`src/rtl/button_event_port.sv`:
```
// button_event_port: rising-edge sticky event flags with W1C, overrun tracking, mask and level irq over a 4-register CPU port
module button_event_port #(
  parameter int WIDTH = 16
) (
  input  logic             clk,
  input  logic             rst_n,
  input  logic [WIDTH-1:0] level_in,
  input  logic [1:0]       addr,
  input  logic             rd_en,
  input  logic             wr_en,
  input  logic [WIDTH-1:0] wr_data,
  output logic [WIDTH-1:0] rd_data,
  output logic             rd_valid,
  output logic             irq
);
  logic             armed;
  logic [WIDTH-1:0] prevLevel, eventReg, maskReg, overrunReg;
  logic [WIDTH-1:0] edgeDet, eventClr, overrunClr;
  logic [WIDTH-1:0] eventNext, overrunNext, maskNext, rdMux;
  always_comb begin
    // armed stays low for the first clock so keys held through reset never fire
    edgeDet     = armed ? (level_in & ~prevLevel) : '0;
    eventClr    = (wr_en && addr == 2'd1) ? wr_data : '0;
    overrunClr  = (wr_en && addr == 2'd3) ? wr_data : '0;
    eventNext   = (eventReg & ~eventClr) | edgeDet;
    overrunNext = (overrunReg & ~overrunClr) | (edgeDet & eventReg & ~eventClr);
    maskNext    = (wr_en && addr == 2'd2) ? wr_data : maskReg;
    rdMux       = addr == 2'd0 ? prevLevel :
                  addr == 2'd1 ? eventReg  :
                  addr == 2'd2 ? maskReg   : overrunReg;
  end
  always_ff @(posedge clk or negedge rst_n)
    if (!rst_n) begin
      armed      <= 1'b0;
      prevLevel  <= '0;
      eventReg   <= '0;
      maskReg    <= '0;
      overrunReg <= '0;
      rd_data    <= '0;
      rd_valid   <= 1'b0;
      irq        <= 1'b0;
    end else begin
      armed      <= 1'b1;
      prevLevel  <= level_in;
      eventReg   <= eventNext;
      maskReg    <= maskNext;
      overrunReg <= overrunNext;
      irq        <= |(eventNext & maskNext);
      rd_valid   <= rd_en;
      if (rd_en) rd_data <= rdMux;
    end
endmodule

```
`config.mk`:
```
export PLATFORM = asap7
export DESIGN_NAME = button_event_port
export DESIGN_NICKNAME = d
export VERILOG_FILES = /design/src/rtl/button_event_port.sv
export SDC_FILE = /design/constraint.sdc
export NUM_CORES = 1
export LEC_CHECK = 0
export BUFFER_PORTS_ARGS = -buffer_cell BUFx2_ASAP7_75t_R
export CORE_MARGIN = 1.2
export CORE_UTILIZATION = 60
export CORNER = TC
export CTS_BUF_LIST = BUFx4_ASAP7_75t_R
export CTS_CLUSTER_DIAMETER = 10
export DETAILED_ROUTE_END_ITERATION = 8
export PLACE_DENSITY_LB_ADDON = 0.3
export SETUP_SLACK_MARGIN = 30.0
export SLEW_MARGIN = 30
export SYNTH_ARGS = -nofsm -noshare
export SYNTH_HDL_FRONTEND = slang
export SYNTH_SLANG_ARGS = --single-unit
```
`constraint.sdc`:
```
# times in ps, capacitances in fF
create_clock -name clk -period 797 [get_ports clk]
set_input_delay 119.55 -clock clk [delete_from_list [all_inputs] [get_ports clk]]
set_output_delay 119.55 -clock clk [all_outputs]
set_load 2 [all_outputs]
```
`asap7_excerpts/config.mk`:
```
# From asap7/config.mk (excerpt)
# The design's config.mk overrides what is set with ?=.
export DONT_USE_CELLS          = *x1p*_ASAP7* *xp*_ASAP7*
export DONT_USE_CELLS          += SDF* ICG*
export PLACE_DENSITY ?= 0.60
export MIN_ROUTING_LAYER       ?= M2
export MIN_CLK_ROUTING_LAYER   ?= M4
export MAX_ROUTING_LAYER       ?= M7
```
`asap7_excerpts/tech.lef`:
```
# From asap7/lef/asap7_tech_1x_201209.lef (excerpt)
LAYER M2
  TYPE ROUTING ;
  DIRECTION HORIZONTAL ;
  WIDTH 0.018 ;
  PITCH 0.045 0.036 ;
END M2
LAYER M3
  TYPE ROUTING ;
  DIRECTION VERTICAL ;
  PITCH 0.036 ;
  WIDTH 0.018 ;
END M3
LAYER M4
  TYPE ROUTING ;
  DIRECTION HORIZONTAL ;
  PITCH 0.048 ;
  WIDTH 0.024 ;
END M4
LAYER M5
  TYPE ROUTING ;
  DIRECTION VERTICAL ;
  PITCH 0.048 ;
  WIDTH 0.024 ;
END M5
LAYER M6
  TYPE ROUTING ;
  DIRECTION HORIZONTAL ;
  PITCH 0.064 ;
  WIDTH 0.032 ;
END M6
LAYER M7
  TYPE ROUTING ;
  DIRECTION VERTICAL ;
  PITCH 0.064 ;
  WIDTH 0.032 ;
  TYPE ROUTING ;
  DIRECTION VERTICAL ;
END M7
# From asap7/lef/asap7sc7p5t_28_R_1x_220121a.lef (excerpt)
SITE asap7sc7p5t
  CLASS CORE ;
  SIZE 0.054 BY 0.270 ;
END asap7sc7p5t
```
`asap7_excerpts/setRC.tcl`:
```
# From asap7/setRC.tcl (excerpt)
# Resistance in kohm and capacitance in fF, per um of wire. Final timing uses extracted values instead.
set_layer_rc -layer M2 -resistance 4.62311E-02 -capacitance 1.84542E-01
set_layer_rc -layer M3 -resistance 3.63251E-02 -capacitance 1.53955E-01
set_layer_rc -layer M4 -resistance 2.03083E-02 -capacitance 1.89434E-01
set_layer_rc -layer M5 -resistance 1.93005E-02 -capacitance 1.71593E-01
set_layer_rc -layer M6 -resistance 1.18619E-02 -capacitance 1.76146E-01
set_layer_rc -layer M7 -resistance 1.25311E-02 -capacitance 1.47030E-01
set_wire_rc -signal -resistance 3.23151E-02 -capacitance 1.73323E-01
set_wire_rc -clock -resistance 5.13971E-02 -capacitance 1.44549E-01
```
`asap7_excerpts/cells.lib`:
```
/* Excerpt of the cell library that the flow read, with its values unchanged. It holds, for a
   selection of cell families, the type with the most instances after synthesis of run 1. It also
   covers part of the worst setup path after synthesis of run 1. Some of that path's arcs have their
   delay table, with only the index points near the path's slews and loads. Where several tables fit
   an arc's edges, the slowest sets its delay; tables that set no delay on this path are left out.
   All files have the units and conditions of the first. Other cells, attributes and tables are
   omitted. */
/* asap7/lib/NLDM/asap7sc7p5t_AO_RVT_TT_nldm_211120.lib.gz */
library (asap7sc7p5t_AO_RVT_TT_nldm_211120) {
  delay_model : table_lookup;
  capacitive_load_unit (1,ff);
  leakage_power_unit : "1pW";
  time_unit : "1ps";
  voltage_unit : "1V";
  nom_temperature : 25;
  nom_voltage : 0.7;
  operating_conditions (PVT_0P7V_25C) {
    process : 1;
    temperature : 25;
    voltage : 0.7;
  }
  lu_table_template (delay_template_7x7_x1) {
    variable_1 : input_net_transition;
    variable_2 : total_output_net_capacitance;
  }
  cell (AO21x1_ASAP7_75t_R) {
    area : 0.08748;
    leakage_power () {
      value : 121.333;
    }
    pin (Y) {
      direction : output;
      function : "(A1 * A2) + (B)";
    }
    pin (A1) {
      direction : input;
      capacitance : 0.556025;
    }
    pin (A2) {
      direction : input;
      capacitance : 0.57002;
    }
    pin (B) {
      direction : input;
      capacitance : 0.570737;
    }
  }
  cell (AO32x1_ASAP7_75t_R) {
    area : 0.11664;
    pin (Y) {
      direction : output;
      function : "(A1 * A2 * A3) + (B1 * B2)";
      timing () {
        related_pin : "B1";
        timing_sense : positive_unate;
        timing_type : combinational;
        when : "(A1 * A2 * !A3 * B2)";
        cell_fall (delay_template_7x7_x1) {
          index_1 ("10, 20, 40");
          index_2 ("0.72, 1.44, 2.88");
          values ( \
            "29.5465, 33.0748, 38.6973", \
            "32.463, 35.9005, 41.6236", \
            "38.9899, 42.4135, 48.0494" \
          );
        }
      }
    }
    pin (A1) {
      direction : input;
      capacitance : 0.502399;
    }
    pin (A2) {
      direction : input;
      capacitance : 0.416872;
    }
    pin (A3) {
      direction : input;
      capacitance : 0.465327;
    }
    pin (B1) {
      direction : input;
      capacitance : 0.443051;
    }
    pin (B2) {
      direction : input;
      capacitance : 0.401133;
    }
  }
}
/* asap7/lib/NLDM/asap7sc7p5t_INVBUF_RVT_TT_nldm_220122.lib.gz */
library (asap7sc7p5t_INVBUF_RVT_TT_nldm_211120) {
  lu_table_template (delay_template_7x7_x1) {
    variable_1 : input_net_transition;
    variable_2 : total_output_net_capacitance;
  }
  cell (BUFx2_ASAP7_75t_R) {
    area : 0.0729;
    leakage_power () {
      value : 136.426;
    }
    pin (Y) {
      direction : output;
      function : "A";
    }
    pin (A) {
      direction : input;
      capacitance : 0.534279;
    }
  }
  cell (BUFx3_ASAP7_75t_R) {
    area : 0.08748;
    pin (Y) {
      direction : output;
      function : "A";
      timing () {
        related_pin : "A";
        timing_sense : positive_unate;
        timing_type : combinational;
        cell_fall (delay_template_7x7_x1) {
          index_1 ("5, 10, 20, 40");
          index_2 ("1.44, 2.88");
          values ( \
            "16.6395, 18.8667", \
            "18.3329, 20.5664", \
            "22.0225, 24.2364", \
            "28.2286, 30.5576" \
          );
        }
      }
    }
    pin (A) {
      direction : input;
      capacitance : 0.62959;
    }
  }
  cell (BUFx6f_ASAP7_75t_R) {
    area : 0.1458;
    pin (Y) {
      direction : output;
      function : "A";
      timing () {
        related_pin : "A";
        timing_sense : positive_unate;
        timing_type : combinational;
        cell_fall (delay_template_7x7_x1) {
          index_1 ("5, 10");
          index_2 ("2.88, 5.76, 11.52, 23.04");
          values ( \
            "15.8558, 18.1043, 21.8641, 28.5753", \
            "17.6858, 19.9362, 23.7036, 30.4251" \
          );
        }
      }
    }
    pin (A) {
      direction : input;
      capacitance : 1.20287;
    }
  }
  cell (INVx1_ASAP7_75t_R) {
    area : 0.04374;
    leakage_power () {
      value : 51.1588;
    }
    pin (Y) {
      direction : output;
      function : "!A";
    }
    pin (A) {
      direction : input;
      capacitance : 0.619928;
    }
  }
}
/* asap7/lib/NLDM/asap7sc7p5t_OA_RVT_TT_nldm_211120.lib.gz */
library (asap7sc7p5t_OA_RVT_TT_nldm_211120) {
  lu_table_template (delay_template_7x7_x1) {
    variable_1 : input_net_transition;
    variable_2 : total_output_net_capacitance;
  }
  cell (OA211x2_ASAP7_75t_R) {
    area : 0.11664;
    pin (Y) {
      direction : output;
      function : "(A1 * B * C) + (A2 * B * C)";
      timing () {
        related_pin : "B";
        timing_sense : positive_unate;
        timing_type : combinational;
        when : "(A1 * A2 * C)";
        cell_fall (delay_template_7x7_x1) {
          index_1 ("5, 10, 20");
          index_2 ("1.44, 2.88");
          values ( \
            "35.09, 39.0991", \
            "36.8354, 40.8781", \
            "40.1358, 44.159" \
          );
        }
      }
    }
    pin (A1) {
      direction : input;
      capacitance : 0.488092;
    }
    pin (A2) {
      direction : input;
      capacitance : 0.516908;
    }
    pin (B) {
      direction : input;
      capacitance : 0.393812;
    }
    pin (C) {
      direction : input;
      capacitance : 0.404454;
    }
  }
}
/* asap7/lib/NLDM/asap7sc7p5t_SEQ_RVT_TT_nldm_220123.lib */
library (asap7sc7p5t_SEQ_RVT_TT_nldm_220123) {
  cell (DFFASRHQNx1_ASAP7_75t_R) {
    area : 0.37908;
    leakage_power () {
      value : 288.555;
    }
    pin (QN) {
      direction : output;
      function : "IQN";
    }
    pin (CLK) {
      direction : input;
      capacitance : 0.462899;
    }
    pin (D) {
      direction : input;
      capacitance : 0.561679;
    }
    pin (RESETN) {
      direction : input;
      capacitance : 0.73979;
    }
    pin (SETN) {
      direction : input;
      capacitance : 1.07945;
    }
    ff (IQN,IQNN) {
      clear : "!SETN";
      clocked_on : "CLK";
      next_state : "!D";
      preset : "!RESETN";
    }
  }
}
/* asap7/lib/NLDM/asap7sc7p5t_SIMPLE_RVT_TT_nldm_211120.lib.gz */
library (asap7sc7p5t_SIMPLE_RVT_TT_nldm_211120) {
  lu_table_template (delay_template_7x7_x1) {
    variable_1 : input_net_transition;
    variable_2 : total_output_net_capacitance;
  }
  cell (NAND2x1_ASAP7_75t_R) {
    area : 0.08748;
    leakage_power () {
      value : 91.2355;
    }
    pin (Y) {
      direction : output;
      function : "(!A) + (!B)";
    }
    pin (A) {
      direction : input;
      capacitance : 0.990183;
    }
    pin (B) {
      direction : input;
      capacitance : 0.990331;
    }
  }
  cell (NAND2x2_ASAP7_75t_R) {
    area : 0.1458;
    pin (Y) {
      direction : output;
      function : "(!A) + (!B)";
      timing () {
        related_pin : "A";
        timing_sense : negative_unate;
        timing_type : combinational;
        cell_fall (delay_template_7x7_x1) {
          index_1 ("5, 10");
          index_2 ("1.44, 2.88, 5.76");
          values ( \
            "7.44226, 9.55739, 13.724", \
            "8.75903, 10.8969, 15.0795" \
          );
        }
      }
    }
    pin (A) {
      direction : input;
      capacitance : 1.92205;
    }
    pin (B) {
      direction : input;
      capacitance : 2.03952;
    }
  }
  cell (OR3x1_ASAP7_75t_R) {
    area : 0.08748;
    pin (Y) {
      direction : output;
      function : "(A) + (B) + (C)";
      timing () {
        related_pin : "C";
        timing_sense : positive_unate;
        timing_type : combinational;
        cell_fall (delay_template_7x7_x1) {
          index_1 ("5, 10, 20");
          index_2 ("0.72, 1.44");
          values ( \
            "27.9606, 31.5357", \
            "29.074, 32.6708", \
            "31.1625, 34.7543" \
          );
        }
      }
    }
    pin (A) {
      direction : input;
      capacitance : 0.591509;
    }
    pin (B) {
      direction : input;
      capacitance : 0.553062;
    }
    pin (C) {
      direction : input;
      capacitance : 0.553348;
    }
  }
  cell (OR4x1_ASAP7_75t_R) {
    area : 0.10206;
    pin (Y) {
      direction : output;
      function : "(A) + (B) + (C) + (D)";
      timing () {
        related_pin : "D";
        timing_sense : positive_unate;
        timing_type : combinational;
        cell_fall (delay_template_7x7_x1) {
          index_1 ("10, 20");
          index_2 ("0.72, 1.44");
          values ( \
            "37.6846, 41.7428", \
            "39.549, 43.6281" \
          );
        }
      }
    }
    pin (A) {
      direction : input;
      capacitance : 0.596175;
    }
    pin (B) {
      direction : input;
      capacitance : 0.551855;
    }
    pin (C) {
      direction : input;
      capacitance : 0.547777;
    }
    pin (D) {
      direction : input;
      capacitance : 0.567232;
    }
  }
}
```
# After elaboration in Yosys (flattened, before gate mapping)
# Cells that the tools add are included.
[op_classes]
n_shift = 0
eq_ne = 3
n_mul = 0
div_mod_pow = 0
addsub = 0
n_mux = 7
order_cmp = 0
bitwise_logic = 11
n_reduce_logical = 5
[ops]
columns = ["operator", "n"]
rows = [
  ["$mux W16", 7],
  ["$and A16 B16 Y16", 6],
  ["$not A16 Y16", 3],
  ["$or A16 B16 Y16", 2],
  ["$reduce_or A16 Y1", 1],
  ["$eq A2 B2 Y1 const B", 2],
  ["$logic_and A1 B1 Y1", 3],
  ["$eq A2 B1 Y1 const B", 1],
  ["$logic_not A2 Y1", 1],
]
[totals]
latchBits = 0
in_bits = 38
n_memories = 0
mem_bits_ro = 0
mem_bits_rw = 0
regBits = 83

# Depth between registers and ports, before layout
# Gate-level depths: netlist of run 1.
[depth]
ltp_word = 8
depth_mapped = 9
depth_no_buf = 6

# Worst setup path after synthesis of run 1
# OpenSTA, ideal clock, no wires.
[synth_timing]
path_type = "input port to flip-flop"
start = "in addr[0]"
end = "reg irq"
t_arrival_ps = 338.8
n_path_buf = 2
setup_time_ps = 8.5
slack_ps = 449.7
cell_stages = 8
path_cell_list = "NAND2x2 -> BUFx6f -> OR3x1 -> AO32x1 -> BUFx3 -> OA211x2 -> OR5x1 -> OR4x1"
[synth_via]
elab_chain_len = 8
[synth_lines]
columns = ["item", "line", "rtl"]
rows = [
  ["start: declaration", "8", "input logic [1:0] addr,"],
  ["$eq A2 B1 Y1", "23", "eventClr = (wr_en && addr == 2'd1) ? wr_data : '0;"],
  ["$logic_and A1 B1 Y1", "23", ""],
  ["$mux W16", "23", ""],
  ["$not A16 Y16", "25", "eventNext = (eventReg & ~eventClr) | edgeDet;"],
  ["$and A16 B16 Y16", "25", ""],
  ["$or A16 B16 Y16", "25", ""],
  ["via eventNext[9]", "19", "logic [WIDTH-1:0] eventNext, overrunNext, maskNext, rdMux;"],
  ["$and A16 B16 Y16", "48", "irq <= |(eventNext & maskNext);"],
  ["$reduce_or A16 Y1", "48", ""],
  ["end signal: assignment", "48", ""],
  ["end: declaration", "14", "output logic irq"],
]
# The timed path passes the listed nets, and every way through them passes these cells.
# A chain may end at the register's enable or synchronous reset.

# Worst setup path after layout of run 1
[layout_timing]
start = "in addr[1]"
end = "reg irq"
[layout_via]
elab_chain_len = 8
[layout_lines]
columns = ["item", "line"]
rows = [
  ["$eq A2 B1 Y1", "23"],
  ["$logic_and A1 B1 Y1", "23"],
  ["$mux W16", "23"],
  ["$not A16 Y16", "25"],
  ["$and A16 B16 Y16", "25"],
  ["$or A16 B16 Y16", "25"],
  ["$and A16 B16 Y16 (*)", "48"],
  ["$reduce_or A16 Y1 (*)", "48"],
]
# Mark *: on every way between the ends. The rest lies on a longest branch, timed or not.

# Use of the excerpt's cells after synthesis of run 1
[synth_cells_by_type]
columns = ["cell_type", "n", "area_um2"]
rows = [
  ["DFFASRHQNx1", 83, 31.464],
  ["INVx1", 71, 3.106],
  ["NAND2x1", 44, 3.849],
  ["AO21x1", 32, 2.799],
  ["BUFx2", 28, 2.041],
  ["OA211x2", 20, 2.333],
  ["OR4x1", 13, 1.327],
  ["AO32x1", 12, 1.400],
  ["OR3x1", 12, 1.050],
  ["BUFx3", 3, 0.262],
  ["BUFx6f", 1, 0.146],
  ["NAND2x2", 1, 0.146],
  ["other types (15)", 107, 12.495],
  ["all cells", 427, 62.417],
]

# Worst setup path after synthesis of run 1, arc by arc
# OpenSTA, ideal clock, no wires.
[synth_path_start]
path_type = "input port to flip-flop"
port_arrival_ps = 119.6
[synth_arcs]
columns = ["cell_type", "arc", "edges", "input_transition_ps", "load_cap_fF", "cell_delay_ps"]
rows = [
  ["NAND2x2", "A to Y", "rise to fall", 0.0, 1.76, 6.6],
  ["BUFx6f", "A to Y", "fall to fall", 8.5, 8.03, 20.9],
  ["OR3x1", "C to Y", "fall to fall", 13.8, 0.44, 28.5],
  ["AO32x1", "B1 to Y", "fall to fall", 10.1, 0.63, 29.1],
  ["BUFx3", "A to Y", "fall to fall", 11.4, 0.95, 18.1],
  ["OA211x2", "B to Y", "fall to fall", 7.1, 0.47, 33.1],
  ["OR5x1", "D to Y", "fall to fall", 12.3, 0.57, 45.3],
  ["OR4x1", "D to Y", "fall to fall", 15.0, 0.56, 37.7],
]
[synth_capture]
t_arrival_ps = 338.8
required_time_ps = 788.5
slack_ps = 449.7

==> results of run 1 <==
[metrics by stage]
stage          instances  cell area (um^2)
4_1_cts              624              71.3
3_3_place_gp         608              69.9
2_1_floorplan        510              66.0
6_report             624              71.3
3_5_place_dp         608              69.9
5_1_grt              624              71.3
[cell type report]
type	instances	area, um^2	share of cell area
flip-flops and latches	83	31.5	0.441
multi-input cells	240	25.4	0.356
clock inverters	7	0.539	0.00756
tie cells	84	3.67	0.0515
repair buffers	56	4.10	0.0575
clock buffers	9	0.919	0.0129
inverters	71	3.11	0.0435
well taps	74	2.16	0.0303
[layer usage]
layer	share of wire	track usage	wire length [um]	up-vias
M7	0	0	0	-
M2	0.34	0.216	426	2343
M4	0.12	0.0253	148	46
M1	-	-	-	1606
M5	0.032	0.0296	40	0
M3	0.51	0.195	629	340
M6	0	0	0	0
[cells in the mapped netlist (all sizes together)]
master     number
AO21           32
OAI21           4
AO33            1
AO32           12
AND3            6
OR3            12
OA22           15
OA222           4
OR5             1
AO22           14
NAND2          45
OA21           14
AND2           11
OR4            13
AOI21          12
AO221           1
OA211          20
OR2            18
NOR2            1
OA31            4
INV            71
TIEHI           1
BUF            32
DFFASRHQN      83
[registers in the layout, summed over array words and instances, names as in the netlist]
register	count
armed	1
maskReg	16
irq	1
overrunReg	16
rd_data	16
prevLevel	16
eventReg	16
rd_valid	1
[power groups by stage]
stage          Combinational, mW  Clock [mW]  Sequential (mW)
6_report                  0.0699      0.0682            0.136
3_3_place_gp              0.0682           0            0.139
3_5_place_dp              0.0695           0            0.139
5_1_grt                   0.0735      0.0721            0.137
2_1_floorplan             0.0576           0            0.137
4_1_cts                   0.0696      0.0687            0.136
[cells by family after synthesis]
logic type,Yosys count
AOI/OAI and AO/OA,133
and+or+nand+nor,107
buffers and inverters,103
DFF,83
other,1
[worst paths after layout]
kind	startpoint	to	slack (ps)	cells past startpoint
hold reg to reg	rd_data[14]$_DFFE_PN0P_	rd_data[14]$_DFFE_PN0P_	57	1
min in group asynchronous	rst_n	prevLevel[14]$_DFF_PN0_	70	1
setup / recovery	addr[1]	irq$_DFF_PN0_	389	7
setup reg to reg	armed$_DFF_PN0_	irq$_DFF_PN0_	399	6
max in group asynchronous	rst_n	eventReg[12]$_DFF_PN0_	576	2
hold / removal	level_in[6]	prevLevel[6]$_DFF_PN0_	53	1
==> results.sh, run 1 <==
export IMPL_pwr_share_comb=0.255
export IMPL_synth_xor_area_share=0
export IMPL_nNetsFinal=583
export IMPL_grt_start_max_net_pins=55
export IMPL_ys_seq_elements=83
export IMPL_finalMaxSlewViolations=0
export IMPL_max_slew_margin_rel=0.397
export IMPL_synth_compound_area_frac=0.252
export IMPL_seq_area_frac_synth=0.504
export IMPL_rsz0062_at_grt="no"
export IMPL_port_buffer_count=55
export IMPL_drive_gt1_frac=0.291
export IMPL_fillers=528
export IMPL_cp_slowest_cell="OR2x2"
export IMPL_worst_path_most_repeated_cell="NAND2x1"
export IMPL_worst_pin_slew_ps=193
export IMPL_arrival_ps=466
export IMPL_powerDensity_nw_per_um2=3840
export IMPL_layout_common_cells="TIEHIx1, DFFASRHQNx1, INVx1"
export IMPL_hpwlAfterDp_um=884
export IMPL_path_cells="BUFx2 > NAND2x1 > OR2x2 > NAND2x1 > OA211x2 > OR5x1 > OR4x1"
export IMPL_grt_ovfl_total=0
export IMPL_antenna_cells=0
export IMPL_final_common_cell="TIEHIx1"
export IMPL_cp_max_fo=26
export IMPL_worstSetupPathType="input port to flop"
export IMPL_postCtsSetupBuffers=0
export IMPL_pin_count=56
export IMPL_drv_cap=0
export IMPL_critPathTopFamily="simple AND/OR/NAND/NOR gates"
export IMPL_h_tree_depth=3
export IMPL_setup_tns_ps=0
export IMPL_row_count=37
export IMPL_drt_initial_drc_count=164
export IMPL_die_y_um=12.6
export IMPL_drc=0
export IMPL_yosys_area_top_type="DFFASRHQNx1"
export IMPL_hold_viol=0
export IMPL_clockPowerShare=0.249
export IMPL_power_frac_seq=0.496
export IMPL_first_global_vias=3994
export IMPL_setup_viol=0
export IMPL_post_drt_wl_per_cell_um=2.00
export IMPL_required_ps=854
export IMPL_end_kind="flop"
export IMPL_cts_sinks=83
export IMPL_drt_total_wl_um=1250
export IMPL_start_util=0.615
export IMPL_worstHoldPathType="input port to flop"
export IMPL_post_drt_via_cell_ratio=6.95
export IMPL_die_w_um=12.6
export IMPL_slowest_delay_ps=80
export IMPL_outcome="finished clean"
export IMPL_synth_area_top_cells="DFFASRHQNx1, NAND2x1, INVx1"
export IMPL_grt_pass1_wl_um=1980
export IMPL_syn_inst=427
export IMPL_first_pass_iters=4
export IMPL_p_leak_nw=43.0
export IMPL_cts_tree="done"
export IMPL_clockBufferDepth=2
export IMPL_syn_area_per_cell_um2=0.146
export IMPL_maxClockFrequency_ghz=2.45
export IMPL_dp_worst_setup_slack_ps=326
export IMPL_synth_fa_ha_area_frac=0
export IMPL_switching_share=0.328
export IMPL_area_delta_synth_final_pct=14.2
export IMPL_insertion_delay_ps=66
export IMPL_synth_comb_area_leader="compound AO/OA/AOI/OAI gates"
export IMPL_holdWs_ps=53.3
export IMPL_worst_slack_ps=389
export IMPL_synthDistinctLibCells=27
export IMPL_period_minus_slack_ps=408
export IMPL_synth_top_area_frac=0.504
export IMPL_skew_ps=5.05
export IMPL_period_share=0.512
export IMPL_hold_buffers=0
export IMPL_p_switching_mw=0.0899
export IMPL_power_mw=0.274
export IMPL_yosys_warnings=1
export IMPL_postLayoutCoreUtil=0.703
export IMPL_synthesis_area_um2=62.4
export IMPL_core_um2=101
export IMPL_synth_simple_gate_area_share=0.154
export IMPL_cts_made_buffers=9
export IMPL_cts_resized_gates=0
export IMPL_vias=4335
export IMPL_ant_nets=0
export IMPL_path_buf_inv=1
export IMPL_cts_root_buf="BUFx4"
export IMPL_vdd_ir_drop_max_mv=1.47
export IMPL_p_int_mw=0.184
export IMPL_die_area_um2=159
export IMPL_gp_congestion=0.555
export IMPL_gr_usage_all_layers=0.0952
export IMPL_clk_pin_slew_ps=26
export IMPL_start_kind="input port"
Note: power is estimated with default switching activity, not from simulation.
==> run 2: changes to the inputs <==
--- a/config.mk
+++ b/config.mk
@@ -7,7 +7,7 @@
 export LEC_CHECK = 0
 export BUFFER_PORTS_ARGS = -buffer_cell BUFx2_ASAP7_75t_R
 export CORE_MARGIN = 1.2
-export CORE_UTILIZATION = 60
+export CORE_UTILIZATION = 55
 export CORNER = TC
 export CTS_BUF_LIST = BUFx4_ASAP7_75t_R
 export CTS_CLUSTER_DIAMETER = 10
==> constraint.sdc (replaced) <==
# times in ps, capacitances in fF
create_clock -name clk -period 339 [get_ports clk]
set_input_delay 50.85 -clock clk [delete_from_list [all_inputs] [get_ports clk]]
set_output_delay 50.85 -clock clk [all_outputs]
set_load 2 [all_outputs]
==> results.sh, run 2 (synthesized netlist as in run 1, its figures left out) <==
export IMPL_post_drt_via_cell_ratio=6.94
export IMPL_row_count=38
export IMPL_start_util=0.575
export IMPL_worst_slack_ps=53.9
export IMPL_postLayoutCoreUtil=0.681
export IMPL_pwr_share_comb=0.263
export IMPL_start_kind="flop"
export IMPL_maxClockFrequency_ghz=3.51
export IMPL_dp_cells=623
export IMPL_cts_made_buffers=9
export IMPL_clockBufferDepth=2
export IMPL_drv_cap=0
export IMPL_powerDensity_nw_per_um2=8840
export IMPL_rsz0062_at_grt="no"
export IMPL_ant_nets=0
export IMPL_power_frac_seq=0.488
export IMPL_p_leak_nw=46.2
export IMPL_die_y_um=13.1
export IMPL_die_w_um=13.1
export IMPL_core_um2=109
export IMPL_required_ps=401
export IMPL_arrival_ps=347
export IMPL_cts_sinks=83
export IMPL_first_global_vias=4269
export IMPL_drt_total_wl_um=1300
export IMPL_worstSetupPathType="flop to flop"
export IMPL_multiInputGateArea_um2=25.4
export IMPL_period_minus_slack_ps=285
export IMPL_fillers=589
export IMPL_nNetsFinal=613
export IMPL_cp_max_fo=13
export IMPL_max_slew_margin_rel=0.531
export IMPL_setup_viol=0
export IMPL_drc=0
export IMPL_gr_usage_all_layers=0.0962
export IMPL_vdd_ir_drop_max_mv=4.13
export IMPL_placed_cell_area_um2=71.2
export IMPL_outcome="finished clean"
export IMPL_p_switching_mw=0.208
export IMPL_drt_initial_drc_count=180
export IMPL_hold_viol=0
export IMPL_layout_area_seq_um2=31.5
export IMPL_area_delta_synth_final_pct=18.5
export IMPL_first_pass_iters=4
export IMPL_layout_cells_non_filler=656
export IMPL_switching_share=0.318
export IMPL_vias=4552
export IMPL_antenna_cells=0
export IMPL_layout_common_cells="TIEHIx1, DFFASRHQNx1, BUFx2"
export IMPL_post_drt_wl_per_cell_um=1.98
export IMPL_p_int_mw=0.445
export IMPL_final_common_cell="TIEHIx1"
export IMPL_dp_worst_setup_slack_ps=27.6
export IMPL_holdWs_ps=3.72
export IMPL_finalMaxSlewViolations=0
export IMPL_period_share=0.841
export IMPL_die_area_um2=170
export IMPL_worstHoldPathType="input port to flop"
export IMPL_drive_gt1_frac=0.329
export IMPL_postCtsSetupBuffers=0
export IMPL_clk_pin_slew_ps=25
export IMPL_grt_start_max_net_pins=33
export IMPL_pin_count=56
export IMPL_worst_pin_slew_ps=150
export IMPL_insertion_delay_ps=64
export IMPL_hpwlAfterDp_um=940
export IMPL_power_mw=0.653
export IMPL_grt_ovfl_total=0
export IMPL_fin_area_um2=73.9
export IMPL_h_tree_depth=3
export IMPL_port_buffer_count=55
export IMPL_grt_pass1_wl_um=2080
export IMPL_cts_tree="done"
export IMPL_end_kind="flop"
export IMPL_setup_tns_ps=0
export IMPL_skew_ps=4.05
export IMPL_gp_congestion=0.583
export IMPL_cts_root_buf="BUFx4"
export IMPL_clockPowerShare=0.249
run 2: cell type report:
class,count,share of cell area
flip-flops and latches,83,0.425
multi-input cells,240,0.343
repair buffers,86,0.0899
tie cells,84,0.0497
inverters,71,0.0422
well taps,76,0.0300
clock buffers,11,0.0152
clock inverters,5,0.00473
run 2: power groups by stage:
stage          registers, mW  clock network (mW)  logic, mW
2_1_floorplan          0.322                   0      0.135
3_3_place_gp           0.325                   0      0.165
3_5_place_dp           0.327                   0      0.168
4_1_cts                0.319               0.163      0.171
5_1_grt                0.321               0.173      0.181
6_report               0.319               0.162      0.172
run 2: timing repair:
action,4_1_cts,5_1_grt
endpoints found under the setup margin,0,1
resized for setup,0,1
hold endpoints to repair,16,1
hold buffers,16,1
run 2: layer usage:
layer  share of wire  global-route usage  up-vias  wire (um)
M1                 -                   -     1666          -
M2              0.32               0.215     2487        412
M3              0.51               0.196      347        659
M4              0.13              0.0258       52        168
M5             0.043              0.0349        0         56
M6                 0                   0        0          0
M7                 0                   0        -          0
run 2: worst max-delay path: stages, from the launching register on:
cell and delay [ps]:
DFFASRHQNx1 66, INVx2 29, AND3x1 33, OA211x2 34
OR4x1 41, OR5x1 40, OR4x1 39
run 2: path summary, 6_finish.rpt:
check / startpoint / to / slack [ps] / cells past startpoint
worst max register to register: armed$_DFF_PN0_ / irq$_DFF_PN0_ / 54 / 6
min in group asynchronous: rst_n / eventReg[11]$_DFF_PN0_ / 7 / 1
worst min-delay path: level_in[5] / prevLevel[5]$_DFF_PN0_ / 4 / 2
worst min register to register: rd_data[11]$_DFFE_PN0P_ / rd_data[11]$_DFFE_PN0P_ / 57 / 1
max in group asynchronous: rst_n / maskReg[2]$_DFF_PN0_ / 231 / 2
worst max-delay path: armed$_DFF_PN0_ / irq$_DFF_PN0_ / 54 / 6
==> run 3: changes to the inputs <==
--- a/config.mk
+++ b/config.mk
@@ -7,7 +7,7 @@
 export LEC_CHECK = 0
 export BUFFER_PORTS_ARGS = -buffer_cell BUFx2_ASAP7_75t_R
 export CORE_MARGIN = 1.2
-export CORE_UTILIZATION = 55
+export CORE_UTILIZATION = 60
 export CORNER = TC
 export CTS_BUF_LIST = BUFx4_ASAP7_75t_R
 export CTS_CLUSTER_DIAMETER = 10
==> constraint.sdc (replaced) <==
# times in ps, capacitances in fF
create_clock -name clk -period 298 [get_ports clk]
set_input_delay 44.7 -clock clk [delete_from_list [all_inputs] [get_ports clk]]
set_output_delay 44.7 -clock clk [all_outputs]
set_load 2 [all_outputs]
==> results.sh, run 3 (synthesized netlist as in run 1, its figures left out) <==
export IMPL_final_common_cell="BUFx2"
export IMPL_setup_viol=0
export IMPL_drive_gt1_frac=0.361
export IMPL_nNetsFinal=637
export IMPL_reg2reg_to="irq$_DFF_PN0_"
export IMPL_drv_cap=0
export IMPL_start_util=0.615
export IMPL_hpwlAfterDp_um=923
export IMPL_maxClockFrequency_ghz=3.67
export IMPL_cts_root_buf="BUFx4"
export IMPL_die_w_um=12.6
export IMPL_grt_ovfl_total=0
export IMPL_grt_start_max_net_pins=39
export IMPL_route_m3_wl_um=653
export IMPL_ant_nets=0
export IMPL_worst_pin_slew_ps=140
export IMPL_endpoint="irq$_DFF_PN0_"
export IMPL_area_delta_synth_final_pct=22.0
export IMPL_first_global_vias=4314
export IMPL_clk_pin_slew_ps=25
export IMPL_first_pass_iters=4
export IMPL_setup_tns_ps=0
export IMPL_hold_viol=0
export IMPL_fin_area_um2=76.1
export IMPL_r2r_start="armed$_DFF_PN0_"
export IMPL_p_leak_nw=48.8
export IMPL_cts_sinks=83
export IMPL_cts_made_buffers=9
export IMPL_placed_cell_area_um2=71.9
export IMPL_path_buf_inv=2
export IMPL_drt_total_wl_um=1320
export IMPL_period_share=0.914
export IMPL_worstHoldPathType="input port to flop"
export IMPL_path_cells="INVx3 > BUFx3 > AO32x1 > OA211x2 > OR5x1 > OR4x1"
export IMPL_dr_wl_m4_um=178
export IMPL_core_um2=101
export IMPL_startpoint="armed$_DFF_PN0_"
export IMPL_required_ps=358
export IMPL_power_mw=0.745
export IMPL_end_kind="flop"
export IMPL_die_y_um=12.6
export IMPL_arrival_ps=332
export IMPL_powerDensity_nw_per_um2=9780
export IMPL_drt_initial_drc_count=192
export IMPL_period_minus_slack_ps=272
export IMPL_critPathTopFamily="simple AND/OR/NAND/NOR gates"
export IMPL_vdd_ir_drop_max_mv=4.31
export IMPL_highest_layer="M5"
export IMPL_postLayoutCoreUtil=0.751
export IMPL_insertion_delay_ps=65
export IMPL_outcome="finished clean"
export IMPL_layout_common_cells="BUFx2, TIEHIx1, DFFASRHQNx1"
export IMPL_worst_slack_ps=25.7
export IMPL_reg2reg_depth=6
export IMPL_skew_ps=4.32
export IMPL_r2r_slack_ps=26
export IMPL_max_slew_margin_rel=0.564
export IMPL_vias=4689
export IMPL_antenna_cells=0
export IMPL_worstSetupPathType="flop to flop"
export IMPL_post_drt_via_cell_ratio=6.92
export IMPL_gr_usage_all_layers=0.101
export IMPL_pin_count=56
export IMPL_worst_path_stages=6
export IMPL_h_tree_depth=3
export IMPL_cp_slowest_cell="DFFASRHQNx1"
export IMPL_port_buffer_count=55
export IMPL_dp_worst_setup_slack_ps=1.47
export IMPL_drc=0
export IMPL_clockBufferDepth=2
export IMPL_row_count=37
export IMPL_cp_max_fo=6
export IMPL_gp_congestion=0.572
export IMPL_grt_pass1_wl_um=2110
export IMPL_drt_m2_wl_um=439
export IMPL_finalMaxSlewViolations=0
export IMPL_post_drt_wl_per_cell_um=1.94
export IMPL_slowest_delay_ps=70
export IMPL_die_area_um2=159
export IMPL_rsz0062_at_grt="yes"
export IMPL_cts_tree="done"
export IMPL_start_kind="flop"
run 3: tightest hold or removal path, cell delays in order:
cell     delay (ps)
BUFx2            16
AO21x1           15
NAND2x1           7
run 3: worst min-delay path by stage:
stage          slack (ps)  cells past startpoint                       to   startpoint
6_report                1                      3  overrunReg[8]$_DFF_PN0_   wr_data[8]
3_5_place_dp           51                      1   prevLevel[5]$_DFF_PN0_  level_in[5]
4_1_cts               0.3                      3  overrunReg[8]$_DFF_PN0_   wr_data[8]
2_1_floorplan          24                      0          armed$_DFF_PN0_        rst_n
3_3_place_gp           51                      1   prevLevel[5]$_DFF_PN0_  level_in[5]
5_1_grt               0.2                      3  overrunReg[8]$_DFF_PN0_   wr_data[8]
run 3: final cells by class:
type,instances,area [um^2]
clock buffer,10,1.02
clock inverter,6,0.394
fill,510,25.3
inverter,71,3.13
multi-input combinational,240,25.5
sequential,83,31.5
tap,74,2.16
tie,84,3.67
timing repair buffer,110,8.78
run 3: what timing repair did:
action,CTS,global route
pin swaps,0,1
endpoints found under the setup margin,1,1
endpoints found under the hold margin,17,6
gates resized for setup,2,1
hold buffers,33,2
setup buffers,2,0
run 3: report_power, final:
group          switching, mW  internal (mW)  leakage [nW]
clock                  0.111         0.0669          1.58
sequential            0.0286          0.334          15.8
combinational         0.0978          0.105          31.4
total                  0.238          0.507          48.8
run 3: through the flow:
step                      instances  hold slack, ps
after detailed placement        625            51.2
after floorplan                 510            23.5
after CTS                       676           0.336
final                           678            1.39
after global placement          625            51.2
after global routing            678           0.160
run 3: per-layer routing:
metal	track usage	vias up
M1	-	1714
M6	0	0
M5	0.0341	0
M7	0	-
M2	0.236	2507
M3	0.205	432
M4	0.0221	36
